## config.mk

```make
export PLATFORM = asap7
export DESIGN_NAME = vi_frame_sync
export DESIGN_NICKNAME = d
export VERILOG_FILES = /design/src/rtl/vi_pkg.sv /design/src/rtl/vi_edge_sync.sv /design/src/rtl/vi_frame_sync.sv
export SDC_FILE = /design/constraint.sdc
export NUM_CORES = 1
export LEC_CHECK = 0
export BUFFER_PORTS_ARGS = -buffer_cell BUFx2_ASAP7_75t_R
export CAP_MARGIN = 10
export CELL_PAD_IN_SITES_DETAIL_PLACEMENT = 1
export CELL_PAD_IN_SITES_GLOBAL_PLACEMENT = 2
export CORE_UTILIZATION = 41
export CORNER = TC
export DETAILED_ROUTE_END_ITERATION = 8
export PLACE_DENSITY_LB_ADDON = 0.1
export SETUP_SLACK_MARGIN = 40.0
export SKIP_CTS_REPAIR_TIMING = 1
export SKIP_LAST_GASP = 1
export SLEW_MARGIN = 20
export SYNTH_ARGS = -nofsm -noshare
export SYNTH_HDL_FRONTEND = slang
export SYNTH_SLANG_ARGS = --single-unit
```

## constraint.sdc

```tcl
# times in ps, capacitances in fF
create_clock -name clk -period 420 [get_ports clk]
set_input_delay 21 -clock clk [delete_from_list [all_inputs] [get_ports clk]]
set_output_delay 21 -clock clk [all_outputs]
set_load 1 [all_outputs]
```

## src/rtl/vi_pkg.sv

```systemverilog
// Shared VI marker definitions: frame length, index width and the
// receiver lock state encoding (also used by the VI transmitter).
package vi_pkg;

  localparam int PULSES_DEF = 39;
  localparam int IDX_W      = 6;

  typedef enum logic {
    SEARCH = 1'b0,
    TRACK  = 1'b1
  } vi_state_e;

endpackage

```

## src/rtl/vi_edge_sync.sv

```systemverilog
// Brings the asynchronous VI line into the clk domain and produces
// registered rise/fall strobes aligned with the synced line level.
module vi_edge_sync (
  input  logic clk,
  input  logic rst,
  input  logic din,
  output logic line,
  output logic rise,
  output logic fall
);

  // [0],[1] form the 2-FF synchronizer; [2] is the edge-detect history
  logic [2:0] sync_reg;
  logic       rise_reg;
  logic       fall_reg;

  always_ff @(posedge clk) begin
    if (!rst) begin
      sync_reg <= '0;
      rise_reg <= 1'b0;
      fall_reg <= 1'b0;
    end else begin
      sync_reg <= {sync_reg[1:0], din};
      rise_reg <= sync_reg[1] & ~sync_reg[2];
      fall_reg <= ~sync_reg[1] & sync_reg[2];
    end
  end

  assign line = sync_reg[2];
  assign rise = rise_reg;
  assign fall = fall_reg;

endmodule

```

## src/rtl/vi_frame_sync.sv

```systemverilog
// VI marker receiver: measures high/low phase widths, finds the suppressed
// pulse (gap), indexes pulses within the frame and tracks frame lock.
module vi_frame_sync
  import vi_pkg::*;
#(
  parameter int PULSES      = PULSES_DEF,
  parameter int CNT_W       = 10,
  parameter int LOCK_FRAMES = 2,
  parameter int IDLE_MAX    = 1000
) (
  input  logic             clk,
  input  logic             rst,
  input  logic             iVI,
  output logic             oPulse,
  output logic [IDX_W-1:0] oIdx,
  output logic             oFrame,
  output logic             oLocked,
  output logic             oErr
);

  localparam int IDLE_W = $clog2(IDLE_MAX);
  localparam int GOOD_W = $clog2(LOCK_FRAMES + 1);

  localparam logic [CNT_W-1:0]  CNT_MAX    = '1;
  localparam logic [IDX_W-1:0]  IDX_LAST   = IDX_W'(PULSES - 1);
  localparam logic [IDLE_W-1:0] IDLE_LAST  = IDLE_W'(IDLE_MAX - 1);
  localparam logic [GOOD_W-1:0] GOOD_FINAL = GOOD_W'(LOCK_FRAMES - 1);

  logic line;
  logic rise;
  logic fall;

  vi_state_e         state_reg, state_next;
  logic [CNT_W-1:0]  hi_cnt_reg, hi_cnt_next;
  logic [CNT_W-1:0]  lo_cnt_reg, lo_cnt_next;
  logic [CNT_W-1:0]  hi_width_reg, hi_width_next;
  logic [IDX_W-1:0]  idx_reg, idx_next;
  logic [GOOD_W-1:0] good_cnt_reg, good_cnt_next;
  logic              aligned_reg, aligned_next;
  logic [IDLE_W-1:0] idle_cnt_reg, idle_cnt_next;
  logic              idle_armed_reg, idle_armed_next;
  logic              pulse_reg, pulse_next;
  logic              frame_reg, frame_next;
  logic              err_reg, err_next;

  logic gap;
  logic idle_hit;
  logic frame_good;

  vi_edge_sync u_edge_sync (
    .clk  (clk),
    .rst  (rst),
    .din  (iVI),
    .line (line),
    .rise (rise),
    .fall (fall)
  );

  // Compare one bit wider so 2*hi_width cannot overflow
  assign gap        = (hi_width_reg != '0) &&
                      ({1'b0, lo_cnt_reg} > {hi_width_reg, 1'b0});
  assign frame_good = (idx_reg == IDX_LAST);
  assign idle_hit   = idle_armed_reg && !rise && !fall &&
                      (idle_cnt_reg == IDLE_LAST);

  // Phase width counters, saturating
  always_comb begin
    hi_cnt_next   = hi_cnt_reg;
    lo_cnt_next   = lo_cnt_reg;
    hi_width_next = hi_width_reg;

    if (rise) begin
      hi_cnt_next = CNT_W'(1);
    end else if (line && (hi_cnt_reg != CNT_MAX)) begin
      hi_cnt_next = hi_cnt_reg + 1'b1;
    end

    if (rise) begin
      lo_cnt_next = '0;
    end else if (fall) begin
      lo_cnt_next = CNT_W'(1);
    end else if (!line && (lo_cnt_reg != CNT_MAX)) begin
      lo_cnt_next = lo_cnt_reg + 1'b1;
    end

    if (idle_hit) begin
      hi_width_next = '0;
    end else if (fall) begin
      hi_width_next = hi_cnt_reg;
    end
  end

  // Loss-of-signal timer: fires once per quiet stretch, re-armed by any edge
  always_comb begin
    idle_cnt_next   = idle_cnt_reg;
    idle_armed_next = idle_armed_reg;
    if (rise || fall) begin
      idle_cnt_next   = '0;
      idle_armed_next = 1'b1;
    end else if (idle_hit) begin
      idle_armed_next = 1'b0;
    end else if (idle_armed_reg) begin
      idle_cnt_next = idle_cnt_reg + 1'b1;
    end
  end

  always_comb begin
    state_next    = state_reg;
    idx_next      = idx_reg;
    good_cnt_next = good_cnt_reg;
    aligned_next  = aligned_reg;
    pulse_next    = rise;
    frame_next    = 1'b0;
    err_next      = 1'b0;

    if (idle_hit) begin
      state_next    = SEARCH;
      good_cnt_next = '0;
      aligned_next  = 1'b0;
      err_next      = (state_reg == TRACK);
    end else if (rise && gap) begin
      idx_next     = '0;
      frame_next   = 1'b1;
      aligned_next = 1'b1;
      // A bad gap still realigns the index, so the next gap is checked
      if (aligned_reg) begin
        if (frame_good) begin
          if (state_reg == SEARCH) begin
            good_cnt_next = good_cnt_reg + 1'b1;
            if (good_cnt_reg == GOOD_FINAL) begin
              state_next = TRACK;
            end
          end
        end else begin
          good_cnt_next = '0;
          if (state_reg == TRACK) begin
            err_next   = 1'b1;
            state_next = SEARCH;
          end
        end
      end
    end else if (rise) begin
      if (idx_reg == IDX_LAST) begin
        good_cnt_next = '0;
        if (state_reg == TRACK) begin
          err_next     = 1'b1;
          state_next   = SEARCH;
          aligned_next = 1'b0;
        end
      end else begin
        idx_next = idx_reg + 1'b1;
      end
    end
  end

  always_ff @(posedge clk) begin
    if (!rst) begin
      state_reg      <= SEARCH;
      hi_cnt_reg     <= '0;
      lo_cnt_reg     <= '0;
      hi_width_reg   <= '0;
      idx_reg        <= '0;
      good_cnt_reg   <= '0;
      aligned_reg    <= 1'b0;
      idle_cnt_reg   <= '0;
      idle_armed_reg <= 1'b1;
      pulse_reg      <= 1'b0;
      frame_reg      <= 1'b0;
      err_reg        <= 1'b0;
    end else begin
      state_reg      <= state_next;
      hi_cnt_reg     <= hi_cnt_next;
      lo_cnt_reg     <= lo_cnt_next;
      hi_width_reg   <= hi_width_next;
      idx_reg        <= idx_next;
      good_cnt_reg   <= good_cnt_next;
      aligned_reg    <= aligned_next;
      idle_cnt_reg   <= idle_cnt_next;
      idle_armed_reg <= idle_armed_next;
      pulse_reg      <= pulse_next;
      frame_reg      <= frame_next;
      err_reg        <= err_next;
    end
  end

  assign oPulse  = pulse_reg;
  assign oIdx    = idx_reg;
  assign oFrame  = frame_reg;
  assign oErr    = err_reg;
  assign oLocked = (state_reg == TRACK);

endmodule

```

## asap7_excerpts/config.mk

```make
# From asap7/config.mk (excerpt)
# The design's config.mk overrides what is set with ?=.
export DONT_USE_CELLS          = *x1p*_ASAP7* *xp*_ASAP7*
export DONT_USE_CELLS          += SDF* ICG*
export PLACE_DENSITY ?= 0.60
export MIN_ROUTING_LAYER       ?= M2
export MIN_CLK_ROUTING_LAYER   ?= M4
export MAX_ROUTING_LAYER       ?= M7
```

## asap7_excerpts/tech.lef

```lef
# From asap7/lef/asap7_tech_1x_201209.lef (excerpt)
LAYER M1
  TYPE ROUTING ;
  DIRECTION VERTICAL ;
  PITCH 0.036 ;
  WIDTH 0.018 ;
END M1
LAYER M2
  TYPE ROUTING ;
  DIRECTION HORIZONTAL ;
  WIDTH 0.018 ;
  PITCH 0.045 0.036 ;
END M2
LAYER M3
  TYPE ROUTING ;
  DIRECTION VERTICAL ;
  PITCH 0.036 ;
  WIDTH 0.018 ;
END M3
LAYER M4
  TYPE ROUTING ;
  DIRECTION HORIZONTAL ;
  PITCH 0.048 ;
  WIDTH 0.024 ;
END M4
LAYER M5
  TYPE ROUTING ;
  DIRECTION VERTICAL ;
  PITCH 0.048 ;
  WIDTH 0.024 ;
END M5
LAYER M6
  TYPE ROUTING ;
  DIRECTION HORIZONTAL ;
  PITCH 0.064 ;
  WIDTH 0.032 ;
END M6
LAYER M7
  TYPE ROUTING ;
  DIRECTION VERTICAL ;
  PITCH 0.064 ;
  WIDTH 0.032 ;
  TYPE ROUTING ;
  DIRECTION VERTICAL ;
END M7
# From asap7/lef/asap7sc7p5t_28_R_1x_220121a.lef (excerpt)
SITE asap7sc7p5t
  CLASS CORE ;
  SIZE 0.054 BY 0.270 ;
END asap7sc7p5t
```

## asap7_excerpts/setRC.tcl

```tcl
# From asap7/setRC.tcl (excerpt)
# kohm/um and fF/um, for estimates until the routed wires are extracted.
set_layer_rc -layer M2 -resistance 4.62311E-02 -capacitance 1.84542E-01
set_layer_rc -layer M3 -resistance 3.63251E-02 -capacitance 1.53955E-01
set_layer_rc -layer M4 -resistance 2.03083E-02 -capacitance 1.89434E-01
set_layer_rc -layer M5 -resistance 1.93005E-02 -capacitance 1.71593E-01
set_layer_rc -layer M6 -resistance 1.18619E-02 -capacitance 1.76146E-01
set_layer_rc -layer M7 -resistance 1.25311E-02 -capacitance 1.47030E-01
set_wire_rc -signal -resistance 3.23151E-02 -capacitance 1.73323E-01
set_wire_rc -clock -resistance 5.13971E-02 -capacitance 1.44549E-01
```

## asap7_excerpts/cells.lib

```liberty
/* Excerpt of the cell library that the flow read, with its values unchanged. Cells: for some kinds
   of gate, the type with the most instances after synthesis (run 1). Some cells of the worst setup
   path after layout (run 1) are included. Delay tables are given for some arcs of that path. Where
   several tables fit an arc's edges, the slowest sets its delay; tables that set no delay on this
   path are left out. Further tables are examples, with their first few index points only. Units and
   nominal conditions, the same in each file, are given once. Everything else is left out. */
/* asap7/lib/NLDM/asap7sc7p5t_INVBUF_RVT_TT_nldm_220122.lib.gz */
library (asap7sc7p5t_INVBUF_RVT_TT_nldm_211120) {
  delay_model : table_lookup;
  capacitive_load_unit (1,ff);
  leakage_power_unit : "1pW";
  time_unit : "1ps";
  voltage_unit : "1V";
  input_threshold_pct_fall : 50;
  input_threshold_pct_rise : 50;
  nom_temperature : 25;
  nom_voltage : 0.7;
  output_threshold_pct_fall : 50;
  output_threshold_pct_rise : 50;
  slew_lower_threshold_pct_fall : 10;
  slew_lower_threshold_pct_rise : 10;
  slew_upper_threshold_pct_fall : 90;
  slew_upper_threshold_pct_rise : 90;
  operating_conditions (PVT_0P7V_25C) {
    process : 1;
    temperature : 25;
    voltage : 0.7;
  }
  cell (INVx1_ASAP7_75t_R) {
    area : 0.04374;
    leakage_power () {
      value : 51.1588;
    }
    pin (Y) {
      direction : output;
      function : "!A";
      max_capacitance : 46.08;
    }
    pin (A) {
      direction : input;
      capacitance : 0.619928;
    }
  }
}
/* asap7/lib/NLDM/asap7sc7p5t_OA_RVT_TT_nldm_211120.lib.gz */
library (asap7sc7p5t_OA_RVT_TT_nldm_211120) {
  lu_table_template (delay_template_7x7_x1) {
    variable_1 : input_net_transition;
    variable_2 : total_output_net_capacitance;
  }
  cell (OA211x2_ASAP7_75t_R) {
    area : 0.11664;
    pin (Y) {
      direction : output;
      function : "(A1 * B * C) + (A2 * B * C)";
      max_capacitance : 92.16;
      timing () {
        related_pin : "B";
        timing_sense : positive_unate;
        timing_type : combinational;
        when : "(A1 * A2 * C)";
        cell_fall (delay_template_7x7_x1) {
          index_1 ("5, 10, 20, 40, 80, 160, 320");
          index_2 ("1.44, 2.88, 5.76, 11.52, 23.04, 46.08, 92.16");
          values ( \
            "35.09, 39.0991, 45.5272, 56.2338, 75.6081, 113.393, 188.486", \
            "36.8354, 40.8781, 47.2683, 57.9714, 77.4708, 115.231, 190.341", \
            "40.1358, 44.159, 50.5925, 61.3056, 80.8182, 118.601, 193.693", \
            "47.7278, 51.6978, 58.1822, 68.9126, 88.4301, 126.244, 201.343", \
            "61.6576, 65.7377, 72.195, 82.9658, 102.491, 140.269, 215.308", \
            "82.877, 87.5061, 94.5731, 105.796, 125.486, 163.275, 238.28", \
            "113.474, 118.779, 126.622, 138.773, 158.961, 196.839, 271.905" \
          );
        }
      }
    }
    pin (A1) {
      direction : input;
      capacitance : 0.488092;
    }
    pin (A2) {
      direction : input;
      capacitance : 0.516908;
    }
    pin (B) {
      direction : input;
      capacitance : 0.393812;
    }
    pin (C) {
      direction : input;
      capacitance : 0.404454;
    }
  }
}
/* asap7/lib/NLDM/asap7sc7p5t_SEQ_RVT_TT_nldm_220123.lib */
library (asap7sc7p5t_SEQ_RVT_TT_nldm_220123) {
  lu_table_template (delay_template_7x7) {
    variable_1 : input_net_transition;
    variable_2 : total_output_net_capacitance;
  }
  power_lut_template (passive_power_template_7x1) {
    variable_1 : input_transition_time;
  }
  cell (DFFHQNx1_ASAP7_75t_R) {
    area : 0.2916;
    leakage_power () {
      value : 229.737;
    }
    pin (QN) {
      direction : output;
      function : "IQN";
      max_capacitance : 46.08;
      timing () {
        related_pin : "CLK";
        timing_sense : non_unate;
        timing_type : rising_edge;
        cell_rise (delay_template_7x7) {
          index_1 ("5, 10, 20, 40, 80, 160, 320");
          index_2 ("0.72, 1.44, 2.88, 5.76, 11.52, 23.04, 46.08");
          values ( \
            "46.8856, 51.7585, 59.6949, 73.0025, 96.6372, 142.289, 233.065", \
            "48.6113, 53.4897, 61.4278, 74.7336, 98.3684, 144.016, 234.801", \
            "51.8696, 56.7494, 64.6866, 77.9935, 101.628, 147.28, 238.056", \
            "57.2704, 62.1524, 70.0953, 83.3979, 107.046, 152.682, 243.462", \
            "64.7174, 69.5804, 77.5282, 90.8352, 114.478, 160.117, 250.894", \
            "74.8327, 79.7006, 87.6505, 100.964, 124.6, 170.263, 261.046", \
            "88.0252, 92.9301, 100.866, 114.184, 137.832, 183.475, 274.383" \
          );
        }
      }
    }
    pin (CLK) {
      direction : input;
      capacitance : 0.474736;
      internal_power () {
        when : "(!D * !QN)";
        fall_power (passive_power_template_7x1) {
          index_1 ("5, 10");
          values ( \
            "0.573837, 0.570405" \
          );
        }
      }
    }
    pin (D) {
      direction : input;
      capacitance : 0.558822;
    }
    ff (IQN,IQNN) {
      clocked_on : "CLK";
      next_state : "!D";
    }
  }
}
/* asap7/lib/NLDM/asap7sc7p5t_SIMPLE_RVT_TT_nldm_211120.lib.gz */
library (asap7sc7p5t_SIMPLE_RVT_TT_nldm_211120) {
  lu_table_template (delay_template_7x7_x1) {
    variable_1 : input_net_transition;
    variable_2 : total_output_net_capacitance;
  }
  cell (AND5x1_ASAP7_75t_R) {
    area : 0.11664;
    pin (Y) {
      direction : output;
      function : "(A * B * C * D * E)";
      max_capacitance : 368.64;
      timing () {
        related_pin : "C";
        timing_sense : positive_unate;
        timing_type : combinational;
        cell_rise (delay_template_7x7_x1) {
          index_1 ("5, 10, 20, 40, 80, 160, 320");
          index_2 ("5.76, 11.52, 23.04, 46.08, 92.16, 184.32, 368.64");
          values ( \
            "59.0264, 82.5559, 128.22, 219.086, 400.656, 763.605, 1489.53", \
            "60.15, 83.6899, 129.354, 220.21, 401.786, 764.723, 1490.66", \
            "62.0912, 85.6268, 131.294, 222.153, 403.737, 766.812, 1492.61", \
            "65.6967, 89.2544, 134.928, 225.783, 407.372, 770.448, 1496.25", \
            "71.9429, 95.6734, 141.4, 232.275, 413.845, 776.784, 1502.72", \
            "81.0108, 104.961, 150.997, 241.989, 423.517, 786.554, 1512.4", \
            "93.1115, 117.179, 163.246, 254.688, 436.609, 799.393, 1525.24" \
          );
        }
      }
    }
    pin (A) {
      direction : input;
      capacitance : 0.515454;
    }
    pin (B) {
      direction : input;
      capacitance : 0.467662;
    }
    pin (C) {
      direction : input;
      capacitance : 0.466734;
    }
    pin (D) {
      direction : input;
      capacitance : 0.468173;
    }
    pin (E) {
      direction : input;
      capacitance : 0.505024;
    }
  }
  cell (NAND2x1_ASAP7_75t_R) {
    area : 0.08748;
    leakage_power () {
      value : 91.2355;
    }
    pin (Y) {
      direction : output;
      function : "(!A) + (!B)";
      max_capacitance : 46.08;
    }
    pin (A) {
      direction : input;
      capacitance : 0.990183;
    }
    pin (B) {
      direction : input;
      capacitance : 0.990331;
    }
  }
}
```

# [Use of the excerpt's cells after synthesis (run 1)]
[synth_cells_by_type] cell_type="DFFHQNx1" n=59 total_area_um2=17.204
[synth_cells_by_type] cell_type="INVx1" n=41 total_area_um2=1.793
[synth_cells_by_type] cell_type="NAND2x1" n=27 total_area_um2=2.362
[synth_cells_by_type] cell_type="OA211x2" n=17 total_area_um2=1.983
[synth_cells_by_type] cell_type="AND5x1" n=1 total_area_um2=0.117
[synth_cells_by_type] cell_type="other types (32)" n=162 total_area_um2=17.277
[synth_cells_by_type] cell_type="all cells" n=307 total_area_um2=40.737

# [Worst setup path after layout (run 1), arc by arc]
# With extracted wires. A load is pins plus wire; the timer also models wire resistance, so a delay can differ from the table's value at that load.
[layout_launch] path_type="flip-flop to flip-flop" launch_clk_at_ps=60.0
[layout_path_arcs] cell_type="DFFHQNx1" arc="CLK to QN" edge_in_out="rise to rise" input_wire_delay_ps=0.0 in_slew_ps=28.6 output_load_fF=3.20 arc_delay_ps=68.4
[layout_path_arcs] cell_type="XNOR2x2" arc="B to Y" edge_in_out="rise to fall" input_wire_delay_ps=0.2 in_slew_ps=40.3 output_load_fF=0.45 arc_delay_ps=39.7
[layout_path_arcs] cell_type="OA211x2" arc="B to Y" edge_in_out="fall to fall" input_wire_delay_ps=0.0 in_slew_ps=8.8 output_load_fF=1.73 arc_delay_ps=37.2
[layout_path_arcs] cell_type="AND4x1" arc="C to Y" edge_in_out="fall to fall" input_wire_delay_ps=0.2 in_slew_ps=16.5 output_load_fF=2.00 arc_delay_ps=24.1
[layout_path_arcs] cell_type="AO221x2" arc="A1 to Y" edge_in_out="fall to fall" input_wire_delay_ps=0.2 in_slew_ps=17.4 output_load_fF=2.05 arc_delay_ps=39.9
[layout_path_arcs] cell_type="AOI21x1" arc="B to Y" edge_in_out="fall to rise" input_wire_delay_ps=0.1 in_slew_ps=17.9 output_load_fF=7.88 arc_delay_ps=42.0
[layout_path_arcs] cell_type="AND5x1" arc="C to Y" edge_in_out="rise to rise" input_wire_delay_ps=0.8 in_slew_ps=76.8 output_load_fF=0.67 arc_delay_ps=50.5
[layout_path_arcs] cell_type="AO21x2" arc="B to Y" edge_in_out="rise to rise" input_wire_delay_ps=0.1 in_slew_ps=17.2 output_load_fF=0.61 arc_delay_ps=17.9
[layout_capture] t_arrival_ps=381.3 required_ps=468.5 setup_slack_ps=87.2

==> results summary, run 1 <==
The run finished with clean final reports. The maximum fanout encountered on the critical timing path is 11. The layout-stage area growth over the synthesis result came out at 9.30%. In this run the deepest clock path goes through 2 buffers. The clock reaches the later pin of the worst-skew pair after 62 ps. The total core area is just under 100 µm². By area the synthesized netlist is led by DFFHQNx1_ASAP7_75t_R 42%, NAND2x1_ASAP7_75t_R 5.8%, AND3x1_ASAP7_75t_R 5.2%, OA211x2_ASAP7_75t_R 4.9%, INVx1_ASAP7_75t_R 4.4%. The total instance count after detailed placement is between 300 and 400. The distinct cell type count after synthesis came out at 37. The die height is 12.0 µm. The M3 wire length is between 300 and 400 µm. In the finished design, the share of the clock period the worst path needs comes to between 70% and 80%.

The proportion of netlist area held by the largest area contributor came out at about 42%. In the routed layout, each cell is associated on average with a via count of 6.23. The data arrival time of the critical path came out at about 380 ps. The floorplan step defined a die boundary enclosing 143 µm². The synthesized cell area came out at roughly 41 µm². Entering global routing, the biggest net connects 18 pins. By instance count, the leading cell after synthesis is DFFHQNx1_ASAP7_75t_R. The I/O pin count came out at 13.

The transition time of the tightest slew-check pin is around 130 ps. The detailed-router iteration count before antenna repair is 3. Clock tree synthesis selected as its root buffer the cell BUFx2_ASAP7_75t_R. TritonCTS built the clock tree.

Setup violations remaining at the end of the flow were counted as 0. The multi-input combinational cells in the finished layout cover a total of 20.8 µm². For this run, the number of Yosys warnings is 1. After synthesis, the mean cell area works out to between 0.1 and 0.15 µm². Summed over all instances, the cell type with the most area after synthesis is DFFHQNx1_ASAP7_75t_R. The share of synthesized area occupied by flip-flops and latches is roughly 42%. The placed wire-length estimate is around 530 µm. The routed wirelength normalized by instance count is 1.79 µm. Dividing total power by cell area gives a power density of roughly 6800 nW/µm².

The number of slew-limit violations in the final report came out at 0. Setup repair after global routing left no endpoint under its margin. The total number of vias came out at ~2500.

The net count of the mapped netlist is 310. For the final database, setup skew stands at 5.51 ps. The class of the tightest hold or removal check is in2reg. In the final design database the tool counted 328 nets. The x dimension of the die came out at 12.0 µm. The share of flip-flops with an asynchronous set or reset is 0%. The total of buffers placed on input and output ports is 12. After synthesis the netlist holds a flip-flop and latch count of 59. For this run, design rule violations remaining after detail routing come to 0. The layout cell share with drive strength beyond 1 came out at 32.0%. Synthesis produced 307 cells. At the end of routability-driven placement, the weighted congestion stood at around 0.52. The setup path with the least slack is of type reg2reg.

After floorplanning, the core was divided into 36 placement rows. The summed negative setup slack over all endpoints is 0 ps. The type of element capturing the critical path is a flip-flop. The post-layout minimum cycle time came out at about 330 ps. The post-CTS clock slew at the launch and capture registers of the worst setup and hold paths is a little over 30 ps. The worst setup path is launched from a flip-flop. The total power of the final layout came out at 301 µW. The antenna diode count is 0. Among all flip-flop cells after synthesis, the most frequent one is DFFHQNx1_ASAP7_75t_R. The reported leakage power came out at slightly above 0.04 µW. Summed over all layers, the global routing overflow is 0. Signal routing reaches up to M5. The routed wire length came out at slightly above 700 µm. CTS saw 59 sinks.

The number of hold violations in the final report came out at 0. By count the netlist is led by 59 x DFFHQNx1_ASAP7_75t_R, 41 x INVx1_ASAP7_75t_R, 27 x NAND2x1_ASAP7_75t_R, 24 x AND3x1_ASAP7_75t_R, 20 x AND2x2_ASAP7_75t_R. The final cell count without fillers is 400.

Static timing analysis puts the maximum clock frequency at about 3000 MHz. Global routing consumed, over all layers together, 6.69% of the routing resources. The first global-routing pass estimated between 1000 and 1500 µm of wire. Buffers inserted during clock tree synthesis total 9. For this configuration, the core starts out at a cell density of 42.2%. The M2 wire length came out at 312 µm. Across the whole layout, storage elements account for about 17 µm². The relative max-transition margin came out at between 50% and 60%. The number of global-route vias before repair is around 2500. The max capacitance violation total came out at 0. The routed design uses between 30 and 40 µm of M4 wire. The number of H-tree levels is 3. Counting the fill cells in the layout gives approximately 600. The DRC violation total after the first TritonRoute iteration is about 100. Once detail routing completed, the nets flagged for antenna violations numbered 0.

The largest voltage drop on the vdd net is 1.77 mV. The data required time at the worst endpoint is 468 ps.
layer usage:
layer / GRT usage, % / vias up
M7: 0 / -
M6: 0 / 0
M5: 1.46 / 0
M4: 2.65 / 16
M3: 13.5 / 58
M2: 15.0 / 1351
M1: - / 1067
worst max-delay path, cell delays in order (launching register included):
cell,delay (ps)
DFFHQNx1_ASAP7_75t_R,68
XNOR2x2_ASAP7_75t_R,40
OA211x2_ASAP7_75t_R,37
AND4x1_ASAP7_75t_R,24
AO221x2_ASAP7_75t_R,40
AOI21x1_ASAP7_75t_R,42
AND5x1_ASAP7_75t_R,50
AO21x2_ASAP7_75t_R,18
power by group:
part           total, µW  switching (µW)  internal (µW)
clock                108            59.4           48.8
combinational       19.4            9.47           9.89
sequential           173            4.06            169
total                301            73.0            228
layout by cell type, fill, tap and decap left out, drive strengths merged:
master	instances
AND4	6
OA21	6
OAI21	7
OR5	1
XNOR2	13
OAI22	1
OA211	17
OR2	9
AOI22	1
XOR2	3
OR4	6
MAJ	1
AND5	1
AO221	2
NAND3	2
NAND2	27
INV	42
AOI21	4
AO32	1
AOI211	4
AND2	21
NOR3	1
DFFHQN	59
AO22	2
NOR2	10
AO21	8
OA222	1
AO211	1
OR3	16
AND3	24
BUF	31
kinds of logic after synthesis:
group                      synth area share [%]
buffers and inverters                      6.76
and+or+nand+nor                            27.9
xor gates and xnor gates                   6.37
AOI/OAI and AO/OA                          16.4
adders and majority gates                 0.322
DFF                                        42.2
final timing paths:
kind | from | endpoint | slack [ps] | cells after the start
setup / recovery | hi_width_reg[8] | good_cnt_reg[0] | 87 | 7
setup reg to reg | hi_width_reg[8] | good_cnt_reg[0] | 87 | 7
hold reg to reg | u_edge_sync.sync_reg[0] | u_edge_sync.sync_reg[1] | 45 | 1
hold / removal | rst | u_edge_sync.sync_reg[0] | 18 | 4
final cells by class:
type	instances	area share, %
multi-input combinational	196	46.7
sequential	59	38.6
tap	72	4.72
inverter	41	4.03
timing repair buffer	18	2.98
clock buffer	13	2.82
clock inverter	1	0.164
through the flow:
step / util [%] / setup WS (ps) / instance area, µm² / hold slack [ps]
final: 46.1 / 87.2 / 44.5 / 17.6
after global routing: 46.1 / 78.2 / 44.5 / 12.1
after CTS: 45.7 / 88.5 / 44.2 / -28.5
after detailed placement: 44.4 / 91.4 / 42.8 / 44.0
after global placement: 44.4 / 92.7 / 42.8 / 43.7
after floorplan: - / 109 / 40.7 / 27.0
(Power assumes the default switching activity.)
==> run 2: changes to the inputs <==
--- a/config.mk
+++ b/config.mk
@@ -9,7 +9,7 @@
 export CAP_MARGIN = 10
 export CELL_PAD_IN_SITES_DETAIL_PLACEMENT = 1
 export CELL_PAD_IN_SITES_GLOBAL_PLACEMENT = 2
-export CORE_UTILIZATION = 41
+export CORE_UTILIZATION = 37
 export CORNER = TC
 export DETAILED_ROUTE_END_ITERATION = 8
 export PLACE_DENSITY_LB_ADDON = 0.1
==> constraint.sdc (replaced) <==
# times in ps, capacitances in fF
create_clock -name clk -period 300 [get_ports clk]
set_input_delay 15 -clock clk [delete_from_list [all_inputs] [get_ports clk]]
set_output_delay 15 -clock clk [all_outputs]
set_load 1 [all_outputs]
==> run 2 against run 1 <==
The run now ends with negative setup slack unresolved. Design area increased by 14%. First-iteration DRC count decreased by 52%. Critical path type unchanged. Fmax increased by 7.2%. Critical endpoint is now good_cnt_reg[1]. Highest routed layer unchanged. Critical path depth increased by 1. Die area increased by 9.0%. Largest cell class unchanged. Worst hold slack got worse by 2.7 ps.
==> results summary, run 2 (synthesis gave the netlist of run 1 again) <==
The minimum setup slack among reg-to-reg paths is -10 ps (-98 ps). The layout cell share with drive strength beyond 1 came out at 43.8% (+12 points). The data arrival time of the critical path came to 361 ps (-20 ps). The layout filler cell count is 729 (+18%). After global routing, the most crowded layer is M2. The combinational group share of total power is 8.8% (+2.4 points). The power per standard cell area came to 8900 nW/µm² (+32%). The number of rows in the core area came out at 38 (+5.6%). The clock network latency to the later pin of the worst-skew pair is 63 ps (about the same). The total of buffers placed on input and output ports is 12 (unchanged). The final cell count without fillers is 466 (+17%). TritonCTS built the clock tree.

The total number of vias came to 2885 (+16%). The sequential cell area in the final layout came out at 17.2 µm² (unchanged). In this run the clock root is driven by a BUFx2_ASAP7_75t_R. The count of nets left with antenna violations after detail routing came out at 0 (unchanged). The internal power contribution is 345 µW (+52%). The pin count of the biggest net entering global routing is 18 (unchanged). The library cells used most frequently in the layout, excluding fill and tap cells, are 59 x DFFHQNx1_ASAP7_75t_R, 58 x BUFx3_ASAP7_75t_R, 41 x INVx1_ASAP7_75t_R. The maximum fanout encountered on the critical timing path came out at 3 (-8). The wire length of the first global-routing pass came out at 1270 µm (+7.8%). Setup repair after global routing could not meet its margin everywhere. The post-layout minimum cycle time was 310 ps (-22.5 ps).

The post-CTS clock slew at the launch and capture registers of the worst setup and hold paths is 29 ps (about the same). The critical path ends at good_cnt_reg[1]. The number of CTS-inserted buffers was 9 (unchanged). The final setup slack of the worst path came out at -10.3 ps (-97.5 ps). The relative max-transition margin is 76.0% (+16 points). The number of clock sinks came out at 59 (unchanged). The M3 routing resource usage after global routing was 13.4% (-0.10 points). The total core area came out at 107 µm² (+11%). The source of the worst register-to-register timing path is lo_cnt_reg[9]. The placed wire-length estimate is 603 µm (+14%). The final setup violation count came out at 7 (+7). The path class of the tightest hold or removal check is in2reg.

The critical path is of the reg2reg type. The M2 track utilization from global routing came out at 14.9% (-0.13 points). The routing usage on M4 came to 1.47% (-1.2 points). The sequential share of power was 53.0% (-4.6 points).

The routed wire length is 819 µm (+15%). The library cell used most frequently in the layout, excluding fill and tap cells, is DFFHQNx1_ASAP7_75t_R. The number of hold violations in the final report was 0 (unchanged).

The part of the cycle the worst path needs came to 103% (+24 points). The number of H-tree levels came out at 3 (unchanged). The transition time of the tightest slew-check pin was 76.8 ps (-51.3 ps). The routed wirelength normalized by instance count came to 1.76 µm (-1.7%). The via count normalized by instance count came to 6.19 (-0.63%).

The final net count came to 388 (+18%). The checks that failed: negative setup slack. The antenna diode count came out at 0 (unchanged). The die area came out at 156 µm² (+9.0%). Relative to the synthesized area, the layout overhead comes to 24.6%. The number of slew-limit violations in the final report came out at 0 (unchanged). The worst setup path is captured at a flip-flop. The DRC violation total after the first TritonRoute iteration is 49 (-52%). The total instance count after detailed placement was 424 (+11%).

In this run the critical register-to-register path is captured at good_cnt_reg[1]. The worst clock skew came out at 5.90 ps (+0.393 ps). The summed negative setup slack over all endpoints came out at -38.8 ps (-38.8 ps). The cell count of the worst reg-to-reg path is 8 (+1). The power dissipated by switching net loads is 107 µW (+46%). The total congestion overflow came to 0 (unchanged). The global router's overall resource usage came out at 6.63% (-0.058 points). The die height came out at 12.5 µm (+4.4%).

The max capacitance violation total is 0 (unchanged). The I/O pin count came to 13 (unchanged). The net switching fraction of the power is 23.6% (-0.67 points). The clock network power share was 38.2% (+2.2 points). The detailed-router iteration count before antenna repair is 3 (unchanged). The final estimated routing congestion in global placement came out at 0.518 (+0.41%).

The total power of the final layout came out at 452 µW (+50%). The flow ran to the end, but the final reports show violations. The startpoint type of the worst setup path is a flip-flop. The area of the multi-input gates is 21.3 µm² (+2.6%). The timing-limited maximum frequency came to 3220 MHz (+7.2%). The starting utilization of the core area came out at 38.1% (-4.1 points). The worst-case clock buffer depth came out at 2 (unchanged).

The worst slack after detailed placement came out at -21.3 ps (-113 ps). The reported leakage power is 0.0538 µW (+30%). The x dimension of the die is 12.5 µm (+4.4%). The number of global-route vias before repair is 2707 (+9.1%).

In this run the worst setup path begins at lo_cnt_reg[9]. The data required time at the worst endpoint came out at 351 ps (-118 ps). The number of DRC violations after detailed routing came to 0 (unchanged). The final cell utilization of the core came out at 47.5% (+1.4 points).

The largest voltage drop on the vdd net is 2.92 mV (+65%).
[run 2: cell type report]
cell class | count | area share [%]
Inverter | 41 | 3.53
Timing Repair Buffer | 77 | 13.0
Multi-Input combinational cell | 197 | 42.0
Clock buffer | 16 | 3.19
Tap cell | 76 | 4.37
Sequential cell | 59 | 33.9
[run 2: through the flow]
step | hold WS [ps] | area, µm²
2_1_floorplan | 21.0 | 41.0
3_3_place_gp | 37.8 | 46.6
3_5_place_dp | 38.7 | 46.6
4_1_cts | -34.3 | 48.2
5_1_grt | 10.1 | 50.8
6_report | 14.9 | 50.8
[run 2: worst min-delay path by stage]
stage	from	cells after the start	to
6_report	rst	4	u_edge_sync.sync_reg[0]
3_3_place_gp	iVI	2	u_edge_sync.sync_reg[0]
2_1_floorplan	iVI	1	u_edge_sync.sync_reg[0]
4_1_cts	iVI	2	u_edge_sync.sync_reg[0]
5_1_grt	rst	4	u_edge_sync.sync_reg[0]
3_5_place_dp	iVI	2	u_edge_sync.sync_reg[0]
[run 2: critical path, cell delays in order, from the launching register on]
cell,delay [ps]
DFFHQNx1_ASAP7_75t_R,64
XNOR2x2_ASAP7_75t_R,38
OA211x2_ASAP7_75t_R,40
OA211x2_ASAP7_75t_R,38
AOI21x1_ASAP7_75t_R,22
BUFx3_ASAP7_75t_R,23
AO211x2_ASAP7_75t_R,25
OA211x2_ASAP7_75t_R,28
AO21x2_ASAP7_75t_R,21
[run 2: per-layer routing]
| layer | up-vias | wire length, µm |
|---|---|---|
| M3 | 59 | 419 |
| M7 | - | 0 |
| M5 | 0 | 20 |
| M4 | 20 | 26 |
| M1 | 1191 | - |
| M2 | 1615 | 353 |
| M6 | 0 | 0 |
[run 2: power by group through the flow]
stage | logic [µW] | clock network (µW) | registers, µW
2_1_floorplan | 27.0 | 0 | 250
3_3_place_gp | 35.2 | 0 | 250
3_5_place_dp | 35.5 | 0 | 250
4_1_cts | 35.6 | 175 | 239
5_1_grt | 41.8 | 184 | 239
6_report | 39.8 | 172 | 239
==> run 3: changes to the inputs <==
--- a/config.mk
+++ b/config.mk
@@ -9,6 +9,7 @@
 export CAP_MARGIN = 10
 export CELL_PAD_IN_SITES_DETAIL_PLACEMENT = 1
 export CELL_PAD_IN_SITES_GLOBAL_PLACEMENT = 2
+export CORE_ASPECT_RATIO = 1.75
 export CORE_UTILIZATION = 37
 export CORNER = TC
 export DETAILED_ROUTE_END_ITERATION = 8
==> run 3 against run 2 <==
Critical path depth down 1. First-iteration DRC count up 22%. Clock power about the same. Highest routed layer unchanged. Combinational power down 1%. Non-clock buffer count up 1. The run still ends with negative setup slack unresolved.
==> results summary, run 3 (synthesis gave the netlist of run 1 again) <==
The number of DRC violations after detailed routing was 0 (unchanged). The post-layout instance area is 51.7 µm² (+1.8%). The final setup slack of the worst path was -7.71 ps (+2.63 ps). The worst clock skew came out at 3.61 ps (-2.29 ps).

The area of the multi-input gates is 21.4 µm² (+0.21%). The die area is 158 µm² (+1.1%). The final reports fail on negative setup slack. The number of hold violations in the final report is 0 (unchanged). The total instance count after detailed placement is 454 (+7.1%). The detailed-routed wire length on M4 is 21 µm (-19%). The transition time of the tightest slew-check pin came out at 130 ps (+53.5 ps). The layout-stage area growth over the synthesis result is 26.8%. The total core area came to 109 µm² (+1.5%). The placed wire-length estimate came out at 636 µm (+5.4%). The global router's overall resource usage came out at 6.67% (+0.039 points). The part of the cycle the worst path needs was 103% (-0.88 points). The flow ran to the end, but the final reports show violations. The worst-case clock buffer depth is 2 (unchanged).

The pin count of the biggest net entering global routing came out at 18 (unchanged). The number of clock sinks is 59 (unchanged). The number of CTS-inserted buffers was 9 (unchanged). The relative max-transition margin is 59.3% (-17 points). The final cell count without fillers is 492 (+5.6%). The I/O pin count came out at 13 (unchanged). The x dimension of the die came out at 9.93 µm (-21%). The total congestion overflow is 0 (unchanged). The data arrival time of the critical path is 359 ps (-2 ps).

The min-delay analysis places its worst path in the category in2reg. The post-CTS clock slew at the launch and capture registers of the worst setup and hold paths is 20 ps (-9 ps). The routed wire length is 822 µm (+0.37%). The startpoint identified for the worst register-to-register timing path is hi_width_reg[8]. The number of rows in the core area is 51 (+34%).

The worst setup path is of the reg2reg kind. The maximum fanout encountered on the critical timing path came to 6 (+3). The M3 wire length came out at 498 µm (+19%). The DRC violation total after the first TritonRoute iteration came out at 60 (+22%). The layout cell share with drive strength beyond 1 came out at 43.8% (unchanged).

The startpoint of the lowest-slack hold path is rst. The max capacitance violation total came to 0 (unchanged). The routed wirelength normalized by instance count is 1.67 µm (-4.9%). The timing-limited maximum frequency is 3250 MHz (+0.85%). The reported leakage power came out at 0.0542 µW (+0.89%).

The antenna diode count is 0 (unchanged). The placed cell area is 47.8 µm² (+2.5%). The top cell types in the final layout, fill and taps aside, are 59 x DFFHQNx1_ASAP7_75t_R, 59 x BUFx3_ASAP7_75t_R, 41 x INVx1_ASAP7_75t_R.

The total of buffers placed on input and output ports came out at 12 (unchanged). The M3 routing resource usage after global routing is 16.5% (+3.1 points). The worst flop-to-flop path endpoint is oLocked. The cell sitting at the root of the clock tree is a BUFx4_ASAP7_75t_R.

The final net count came out at 389 (+0.26%). The count of nets left with antenna violations after detail routing came out at 0 (unchanged). The worst setup path is launched from a flip-flop. The detailed-router iteration count before antenna repair was 2 (-1). The number of global-route vias before repair is 2852 (+5.4%).

The total number of vias is 2783 (-3.5%). The post-layout minimum cycle time was 308 ps (-2.63 ps). The routing usage on M4 is 1.60% (+0.14 points). The M2 track utilization from global routing came out at 11.3% (-3.5 points).

The cell count of the worst reg-to-reg path came to 7 (-1). The number of H-tree levels came to 3 (unchanged). TritonCTS built the clock tree. The minimum setup slack among reg-to-reg paths came out at -8 ps (+3 ps). The wire length of the first global-routing pass is 1300 µm (+2.3%). The die height came out at 15.9 µm (+27%). STA classifies the critical path endpoint as a flip-flop. The layer flagged by global routing as most heavily used is M3. The via count normalized by instance count is 5.66 (-8.6%). The M2 wire length came out at 284 µm (-20%).

The final estimated routing congestion in global placement was 0.530 (+2.3%). The clock network latency to the later pin of the worst-skew pair came out at 61 ps (-2 ps). The sequential cell area in the final layout is 17.2 µm² (unchanged). The power per standard cell area came to 8700 nW/µm² (-2.2%). The largest voltage drop on the vdd net is 2.09 mV (-29%). The destination of the critical timing path is oLocked. Tracing the worst setup path back leads to its startpoint at hi_width_reg[8]. Setup repair after global routing could not meet its margin everywhere.

The final setup violation count came out at 8 (+1). The layout filler cell count is 722 (-0.96%). The number of slew-limit violations in the final report came out at 0 (unchanged). The starting utilization of the core area came out at 37.5% (-0.57 points).

The data required time at the worst endpoint came out at 351 ps (about the same).
## run 3: changes by cell type in the layout (fill, tap and decap cells not counted), sizes merged
cell,previous run,this run
INV,41,42
BUF,93,92
## run 3: worst min-delay path by stage
stage,end,slack (ps),depth (start not counted)
after floorplan,u_edge_sync.sync_reg[0],21,1
after global placement,u_edge_sync.sync_reg[0],38,2
after detailed placement,u_edge_sync.sync_reg[0],38,2
after CTS,u_edge_sync.sync_reg[0],-30,2
after global routing,u_edge_sync.rise,0.3,3
final,u_edge_sync.rise,2,3
## run 3: metal layers
| metal | up-vias | part of all wire (%) |
|---|---|---|
| M3 | 38 | 61 |
| M6 | 0 | 0 |
| M1 | 1192 | - |
| M5 | 0 | 2.2 |
| M7 | - | 0 |
| M4 | 17 | 2.6 |
| M2 | 1536 | 35 |
## run 3: critical path, stage by stage, from the launching register on
cell                  delay [ps]
DFFHQNx1_ASAP7_75t_R          58
XNOR2x2_ASAP7_75t_R           38
OA211x2_ASAP7_75t_R           39
AND4x1_ASAP7_75t_R            22
AO221x2_ASAP7_75t_R           42
AOI21x1_ASAP7_75t_R           35
AND4x1_ASAP7_75t_R            36
OA211x2_ASAP7_75t_R           26
## run 3: layout make-up
type                            count  share of cell area, %
Timing Repair Buffer               78                   13.1
Clock buffer                       14                   2.91
Clock inverter                      1                  0.141
Multi-Input combinational cell    197                   41.3
Tap cell                          102                   5.76
Sequential cell                    59                   33.3
Inverter                           41                   3.47
## run 3: report_power, final
group / leakage (µW) / internal, µW / switching, µW / total [µW]
registers: 0.0130 / 238 / 3.02 / 241
logic: 0.0394 / 20.8 / 18.6 / 39.4
clock network: 0.00187 / 87.5 / 82.3 / 170
total: 0.0542 / 346 / 104 / 450
## run 3: through the flow
stage / utilization [%] / setup TNS [ps] / worst slack [ps] / power [µW] / hold WS [ps]
3_3_place_gp: 44.0 / -108 / -17.4 / 285 / 37.6
3_5_place_dp: 44.0 / -162 / -24.3 / 285 / 38.1
5_1_grt: 47.6 / -87.1 / -14.3 / 462 / 0.349
2_1_floorplan: - / -20.0 / -6.03 / 277 / 21.0
4_1_cts: 45.4 / -158 / -22.3 / 449 / -29.8
6_report: 47.6 / -37.6 / -7.71 / 450 / 1.74
